**src/rtl/morph_pkg.sv**
```systemverilog
// Shared constants and helpers for the binary 3x3 morphology block.
package morph_pkg;
  localparam int MODE_ERODE  = 0;
  localparam int MODE_DILATE = 1;
  localparam int DEF_COLS    = 640;
  localparam int DEF_ROWS    = 480;

  // Bits needed to count 0..n-1, never less than 1.
  function automatic int clog2(input int n);
    int w;
    w = 1;
    while ((1 << w) < n) w++;
    return w;
  endfunction
endpackage

```
**src/rtl/bin_morph3x3_if.sv**
```systemverilog
// Pixel stream in/out of the morphology filter, with sop/eop/vld sideband.
interface bin_morph3x3_if;
  logic din_sop;
  logic din_eop;
  logic din_vld;
  logic din;
  logic dout_sop;
  logic dout_eop;
  logic dout_vld;
  logic dout;

  modport slave (input din_sop, din_eop, din_vld, din,
                 output dout_sop, dout_eop, dout_vld, dout);
  modport master(output din_sop, din_eop, din_vld, din,
                 input dout_sop, dout_eop, dout_vld, dout);
endinterface

```
**src/rtl/line_buf_1b.sv**
```systemverilog
// 1-bit DEPTH-long delay line advanced on en; RAM with read-before-write pointer.
module line_buf_1b
  import morph_pkg::*;
#(
  parameter int DEPTH = DEF_COLS
) (
  input  logic clk,
  input  logic rst_n,
  input  logic en,
  input  logic din,
  output logic dout
);
  localparam int AW = clog2(DEPTH);

  logic          r_mem [DEPTH];
  logic [AW-1:0] r_addr;

  always_ff @(posedge clk or negedge rst_n) begin
    if (!rst_n)    r_addr <= '0;
    else if (en)   r_addr <= (r_addr == AW'(DEPTH - 1)) ? '0 : r_addr + 1'b1;
  end

  // Contents are never cleared; the border mask hides stale data.
  always_ff @(posedge clk) begin
    if (en) r_mem[r_addr] <= din;
  end

  assign dout = r_mem[r_addr];
endmodule

```
**src/rtl/bin_morph3x3.sv**
```systemverilog
// Binary 3x3 erosion/dilation with two line buffers; fixed 2-cycle latency,
// windows touching the top two rows or left two columns forced to 0.
module bin_morph3x3
  import morph_pkg::*;
#(
  parameter int COLS = DEF_COLS,
  parameter int ROWS = DEF_ROWS,
  parameter int MODE = MODE_ERODE
) (
  input  logic           clk,
  input  logic           rst_n,
  bin_morph3x3_if.slave  io
);
  localparam int CW     = clog2(COLS);
  localparam int RW     = clog2(ROWS);
  localparam int STAGES = 2;

  logic [CW-1:0]     r_col, w_col;
  logic [RW-1:0]     r_row, w_row;
  logic              w_lb0, w_lb1;
  logic [2:0][2:0]   r_win;          // [column age][{r2,r1,r0}]
  logic              r_mask;
  logic              w_red;
  logic              r_dout;
  logic [STAGES:1]   r_vld_pipe, r_sop_pipe, r_eop_pipe;

  // A sop pixel sits at (0,0) regardless of where the counters were.
  assign w_col = io.din_sop ? '0 : r_col;
  assign w_row = io.din_sop ? '0 : r_row;

  always_ff @(posedge clk or negedge rst_n) begin
    if (!rst_n) begin
      r_col <= '0;
      r_row <= '0;
    end else if (io.din_vld) begin
      if (w_col == CW'(COLS - 1)) begin
        r_col <= '0;
        r_row <= (w_row == RW'(ROWS - 1)) ? '0 : w_row + 1'b1;
      end else begin
        r_col <= w_col + 1'b1;
        r_row <= w_row;
      end
    end
  end

  line_buf_1b #(.DEPTH(COLS)) u_lb0 (
    .clk(clk), .rst_n(rst_n), .en(io.din_vld), .din(io.din), .dout(w_lb0)
  );
  line_buf_1b #(.DEPTH(COLS)) u_lb1 (
    .clk(clk), .rst_n(rst_n), .en(io.din_vld), .din(w_lb0), .dout(w_lb1)
  );

  // Stage 1: window and border mask advance only on valid pixels.
  always_ff @(posedge clk or negedge rst_n) begin
    if (!rst_n) begin
      r_win  <= '0;
      r_mask <= 1'b0;
    end else if (io.din_vld) begin
      r_win  <= {r_win[1:0], {w_lb1, w_lb0, io.din}};
      r_mask <= (w_row < RW'(2)) || (w_col < CW'(2));
    end
  end

  assign w_red = (MODE == MODE_DILATE) ? (|r_win) : (&r_win);

  // Sideband shifts every cycle so latency is independent of gaps.
  always_ff @(posedge clk or negedge rst_n) begin
    if (!rst_n) begin
      r_vld_pipe <= '0;
      r_sop_pipe <= '0;
      r_eop_pipe <= '0;
      r_dout     <= 1'b0;
    end else begin
      r_vld_pipe <= {r_vld_pipe[STAGES-1:1], io.din_vld};
      r_sop_pipe <= {r_sop_pipe[STAGES-1:1], io.din_sop};
      r_eop_pipe <= {r_eop_pipe[STAGES-1:1], io.din_eop};
      r_dout     <= r_vld_pipe[1] & w_red & ~r_mask;
    end
  end

  assign io.dout     = r_dout;
  assign io.dout_vld = r_vld_pipe[STAGES];
  assign io.dout_sop = r_sop_pipe[STAGES];
  assign io.dout_eop = r_eop_pipe[STAGES];
endmodule

```
**src/flat_wrapper.sv**
```systemverilog
// flat-port wrapper written by rule: the top's interface ports become plain ports
module bin_morph3x3_flat import morph_pkg::*;
#(
  parameter int COLS = DEF_COLS,
  parameter int ROWS = DEF_ROWS,
  parameter int MODE = MODE_ERODE
)
  (clk, rst_n, io_din_sop, io_din_eop, io_din_vld, io_din, io_dout_sop, io_dout_eop, io_dout_vld, io_dout);
  bin_morph3x3_if io_i ();
  input  logic clk;
  input  logic rst_n;
  input wire logic [$bits(io_i.din_sop)-1:0] io_din_sop;
  input wire logic [$bits(io_i.din_eop)-1:0] io_din_eop;
  input wire logic [$bits(io_i.din_vld)-1:0] io_din_vld;
  input wire logic [$bits(io_i.din)-1:0] io_din;
  output wire logic [$bits(io_i.dout_sop)-1:0] io_dout_sop;
  output wire logic [$bits(io_i.dout_eop)-1:0] io_dout_eop;
  output wire logic [$bits(io_i.dout_vld)-1:0] io_dout_vld;
  output wire logic [$bits(io_i.dout)-1:0] io_dout;
  assign io_i.din_sop = io_din_sop;
  assign io_i.din_eop = io_din_eop;
  assign io_i.din_vld = io_din_vld;
  assign io_i.din = io_din;
  assign io_dout_sop = io_i.dout_sop;
  assign io_dout_eop = io_i.dout_eop;
  assign io_dout_vld = io_i.dout_vld;
  assign io_dout = io_i.dout;
  bin_morph3x3 #(.COLS(COLS), .ROWS(ROWS), .MODE(MODE)) u_core (.clk(clk), .rst_n(rst_n), .io(io_i));
endmodule
```
**config.mk**
```make
export PLATFORM = asap7
export DESIGN_NAME = bin_morph3x3_flat
export DESIGN_NICKNAME = d
export VERILOG_FILES = /design/src/rtl/morph_pkg.sv /design/src/rtl/bin_morph3x3_if.sv /design/src/rtl/line_buf_1b.sv /design/src/rtl/bin_morph3x3.sv /design/src/flat_wrapper.sv
export SDC_FILE = /design/constraint.sdc
export NUM_CORES = 2
export LEC_CHECK = 0
export ABC_AREA = 1
export BUFFER_PORTS_ARGS = -buffer_cell BUFx4_ASAP7_75t_R
export CORE_MARGIN = 0.5
export CORE_UTILIZATION = 45
export CORNER = BC
export DETAILED_ROUTE_END_ITERATION = 6
export PLACE_DENSITY_LB_ADDON = 0.25
export SLEW_MARGIN = 20
export SYNTH_ARGS = -nofsm -noshare
export SYNTH_HDL_FRONTEND = slang
export SYNTH_SLANG_ARGS = --single-unit
```
**constraint.sdc**
```tcl
# times in ps, capacitances in fF
create_clock -name clk -period 455 [get_ports clk]
set_clock_uncertainty 20 [all_clocks]
set_input_delay 45.5 -clock clk [delete_from_list [all_inputs] [get_ports clk]]
set_output_delay 45.5 -clock clk [all_outputs]
set_load 2 [all_outputs]
```
==> qor.log <==
INFO  placement      gp_routability_congestion=0.585
INFO  clock_tree     tritoncts_num_sinks=1336
INFO  die            die_area=2630um2
INFO  yosys          synth-main-ff-cell=DFFHQNx1_ASAP7_75t_R
INFO  die            vertical_extent_of_the_die=51.3um
INFO  global_route   global_route_wire_length_before_repair=39.7mm
INFO  setup_path     critPathMaxFanout=41
INFO  final_layout   post_route_cells_drive_above_1_share=0.178
INFO  setup_path     crit_required=500ps
INFO  yosys          post_synth_arst_share=0.0419
INFO  die            core=2520um2
INFO  hold_path      hold_path.startpoint=u_core.r_eop_pipe[1]$_DFF_PN0_
INFO  die            rows=186
INFO  final_layout   antenna_cells=0
INFO  global_route   grt_pass1_vias=69918
INFO  setup_path     worstReg2RegStart=u_core.u_lb0.r_addr[1]$_DFFE_PN0P_
INFO  drt            antenna_violating_nets_post_route=0
INFO  placement      place.port_buffers=9
INFO  drt            route.detailed.vias_per_inst=8.02
INFO  yosys          synthDistinctLibCells=38
INFO  drt            route.vias.total=77317
INFO  yosys          syn_avg_cell_area=0.121um2
INFO  clock_tree     worst_setup_hold_path_clk_slew=15ps
INFO  setup_path     reg2reg_depth=14
INFO  outcome        run_status=finished, violations left
INFO  die            num_io_pins=10
INFO  yosys          synth.yosys.seq_area_share=0.347
INFO  die            initial_core_util=0.451
INFO  drt            detail_route.iter0.violations=1411
INFO  sta            unrepaired_setup_endpoints_after_global_routing=false
INFO  sta            setup_violations=8
INFO  hold_path      hold_end=u_core.r_eop_pipe[2]$_DFF_PN0_
INFO  drt            drc=0
INFO  yosys          yosys_warnings=2
INFO  yosys          mappedNetlistArea=1140um2
INFO  sta            setup-tns-final=-16.7ps
INFO  drt            detail_route.first_pass.iterations=4
INFO  clock_tree     cts_tree=done
INFO  die            die_width=51.3um
INFO  sta            min_period=459ps
INFO  setup_path     timing.rr.end=u_core.u_lb1.r_mem[290]$_DFFE_PP_
INFO  drt            wire_per_inst=2.74um
INFO  power_and_ir_drop cellPowerDensity=16200nW/um2
INFO  setup_path     worstSetupPathType=reg2reg
INFO  sta            final-hold-violation-count=0
INFO  sta            timing.fmax=2.18GHz
INFO  placement      dp_hpwl=16.8mm
INFO  run            max_cap_viols=0
INFO  power_and_ir_drop ir_worst_vdd=10.7mV
INFO  final_layout   post_layout_nonfiller_instances=9636
INFO  power_and_ir_drop leakagePower=784nW
INFO  setup_path     timing.reg2reg.setup_slack=-4ps
INFO  sta            rel_slew_slack=0.252
INFO  clock_tree     clock_tree.buffer_depth=3
INFO  sta            period_share=1.01
INFO  clock_tree     insertion_delay=84ps
INFO  sta            finalWorstSetupSlack=-3.94ps
INFO  sta            worst_pin_slew=240ps
INFO  clock_tree     cts.htree.levels=3
INFO  setup_path     worstPathArrival=504ps
INFO  yosys          synth_cells=9381
INFO  setup_path     worst_setup_path_end_kind=flop
INFO  placement      post-place-cells=9477
INFO  final_layout   synthToLayoutAreaGrowth=1.99%
INFO  sta            timing.final.max_slew_violations=0
INFO  clock_tree     tritoncts.num_buffers=73
INFO  yosys          synth.ff_latch_count=1336
INFO  hold_path      min_path_type=reg2reg
INFO  global_route   largest_net_degree_at_the_start_of_global_routing=150
INFO  drt            routed_wl=26.4mm
INFO  clock_tree     cts.root.buffer_cell=BUFx16f_ASAP7_75t_R
INFO  final_layout   design.final.nets=9024
INFO  global_route   grt_util_all_layers=0.119
INFO  global_route   grt_overflow_total=0
INFO  hold_path      hold-path-cell-count=1
INFO  outcome        failed_checks=negative setup slack
INFO  setup_path     timing.critical_path.from_type=flop
==> worst max path at each step <==
| stage | cells past startpoint | end | start | slack (ps) |
|---|---|---|---|---|
| global placement | 17 | u_core.u_lb1.r_mem[387]$_DFFE_PP_ | u_core.u_lb0.r_addr[0]$_DFFE_PN0P_ | 24 |
| floorplan | 18 | u_core.u_lb1.r_mem[39]$_DFFE_PP_ | u_core.u_lb0.r_addr[0]$_DFFE_PN0P_ | 131 |
| global route | 15 | u_core.u_lb1.r_mem[290]$_DFFE_PP_ | u_core.u_lb0.r_addr[1]$_DFFE_PN0P_ | 0.9 |
| detailed placement | 17 | u_core.u_lb1.r_mem[290]$_DFFE_PP_ | u_core.u_lb0.r_addr[0]$_DFFE_PN0P_ | 24 |
| finish | 14 | u_core.u_lb1.r_mem[290]$_DFFE_PP_ | u_core.u_lb0.r_addr[1]$_DFFE_PN0P_ | -4 |
| CTS | 17 | u_core.u_lb1.r_mem[290]$_DFFE_PP_ | u_core.u_lb0.r_addr[0]$_DFFE_PN0P_ | 15 |
==> Yosys cell counts (2+ instances only) <==
library cell,count,share of area
OR4x1_ASAP7_75t_R,4,0.00036
BUFx4f_ASAP7_75t_R,26,0.0027
AOI22x1_ASAP7_75t_R,322,0.041
OR2x2_ASAP7_75t_R,4,0.00031
DFFHQNx1_ASAP7_75t_R,1280,0.33
NAND2x1_ASAP7_75t_R,1852,0.14
AOI21x1_ASAP7_75t_R,285,0.029
OA22x2_ASAP7_75t_R,2,0.00026
OA21x2_ASAP7_75t_R,483,0.043
NOR3x1_ASAP7_75t_R,9,0.0013
AO32x1_ASAP7_75t_R,3,0.00031
BUFx12f_ASAP7_75t_R,47,0.011
NAND2x2_ASAP7_75t_R,2,0.00026
BUFx6f_ASAP7_75t_R,24,0.0031
NOR2x1_ASAP7_75t_R,845,0.065
BUFx2_ASAP7_75t_R,621,0.040
AO21x1_ASAP7_75t_R,848,0.065
BUFx4_ASAP7_75t_R,3,0.00027
INVx2_ASAP7_75t_R,3,0.00015
AND2x2_ASAP7_75t_R,644,0.049
OR3x1_ASAP7_75t_R,5,0.00038
OAI21x1_ASAP7_75t_R,935,0.096
BUFx5_ASAP7_75t_R,9,0.00092
XOR2x2_ASAP7_75t_R,14,0.0020
OAI22x1_ASAP7_75t_R,97,0.012
AND5x1_ASAP7_75t_R,3,0.00031
AND3x1_ASAP7_75t_R,147,0.011
XNOR2x2_ASAP7_75t_R,5,0.00070
INVx1_ASAP7_75t_R,721,0.028
BUFx3_ASAP7_75t_R,70,0.0054
AND4x1_ASAP7_75t_R,6,0.00054
DFFASRHQNx1_ASAP7_75t_R,56,0.019
==> critical path, stage by stage (launching register included) <==
cell	delay, ps
DFFASRHQNx1_ASAP7_75t_R	70
BUFx6f_ASAP7_75t_R	29
OAI21x1_ASAP7_75t_R	28
AOI21x1_ASAP7_75t_R	19
NOR2x1_ASAP7_75t_R	13
NAND2x1_ASAP7_75t_R	13
OAI21x1_ASAP7_75t_R	9
NAND2x1_ASAP7_75t_R	15
OAI21x1_ASAP7_75t_R	12
NAND3x2_ASAP7_75t_R	24
BUFx6f_ASAP7_75t_R	21
BUFx6f_ASAP7_75t_R	24
BUFx3_ASAP7_75t_R	29
OAI21x1_ASAP7_75t_R	11
NAND2x1_ASAP7_75t_R	9
==> through the flow <==
stage | power (mW) | setup slack, ps | hold slack, ps | util | cell area (um2)
5_1_grt | 19.3 | 0.891 | 11.9 | 0.460 | 1160
4_1_cts | 18.8 | 14.7 | 1.27 | 0.460 | 1160
6_report | 18.8 | -3.94 | 11.6 | 0.460 | 1160
3_5_place_dp | 14.6 | 24.3 | 11.6 | 0.443 | 1120
3_3_place_gp | 14.6 | 24.1 | 10.9 | 0.443 | 1120
2_1_floorplan | 14.1 | 131 | 8.60 | - | 1140
==> sequential cells by signal (all words and copies together), names as in the netlist, 9 cells and up <==
name,cells
u_core.u_lb1.r_addr,10
u_core.u_lb1.r_mem,640
u_core.r_row,9
u_core.u_lb0.r_addr,10
u_core.r_col,10
u_core.u_lb0.r_mem,640
u_core.r_win,9
==> where the power goes <==
group / leakage [nW] / internal (mW) / switching (mW)
logic: 570 / 2.89 / 6.69
clock network: 40.7 / 2.55 / 1.68
registers: 173 / 4.80 / 0.204
total: 784 / 10.2 / 8.57
==> area by class of cell <==
class / count / area, um2
timing repair buffer: 307 / 34.2
tie: 56 / 2.45
clock inverter: 15 / 1.49
multi-input combinational: 6520 / 641
fill: 12566 / 1360
clock buffer: 118 / 39.2
inverter: 724 / 31.9
sequential: 1336 / 394
tap: 560 / 16.3
==> kinds of logic (layout without fill, tap and decap cells) <==
logic type | after synthesis | in the layout | share of synthesized area
buffers and inverters | 1524 | 1164 | 0.0908
flip-flops | 1336 | 1336 | 0.347
AND/OR/NAND/NOR | 3525 | 3525 | 0.272
other | 1 | 56 | 0.0000384
XOR/XNOR | 19 | 19 | 0.00268
AO/OA/AOI/OAI | 2976 | 2976 | 0.288
==> cells in the final DEF, fill, tap and decap left out, drive strengths merged, types with 2 or more instances in the layout <==
| master | n |
|---|---|
| AO21 | 848 |
| XOR2 | 14 |
| OA22 | 2 |
| BUF | 425 |
| AND4 | 6 |
| AND3 | 147 |
| NAND2 | 1854 |
| DFFHQN | 1280 |
| OR2 | 4 |
| NOR3 | 9 |
| AND5 | 3 |
| OAI21 | 935 |
| OAI22 | 97 |
| AOI22 | 322 |
| OR3 | 5 |
| TIEHI | 56 |
| OA21 | 483 |
| AND2 | 645 |
| OR4 | 4 |
| INV | 738 |
| AO32 | 3 |
| DFFASRHQN | 56 |
| AOI21 | 285 |
| NOR2 | 846 |
| XNOR2 | 5 |
==> layer usage <==
layer | vias up | global-route usage | wire length (um)
M7 | - | 0 | 0
M6 | 0 | 0 | 0
M5 | 0 | 0.0145 | 439
M4 | 253 | 0.0145 | 1780
M3 | 3385 | 0.261 | 13700
M2 | 44190 | 0.282 | 10500
M1 | 29489 | - | -
==> what timing repair did <==
| item | in CTS | in global routing |
|---|---|---|
| endpoints found under the hold margin | 106 | 0 |
| endpoints found under the setup margin | 0 | 31 |
| setup buffers | 0 | 2 |
| hold buffers | 20 | 0 |
| resized for setup | 0 | 0 |
Power figures use the tool's default switching activity.
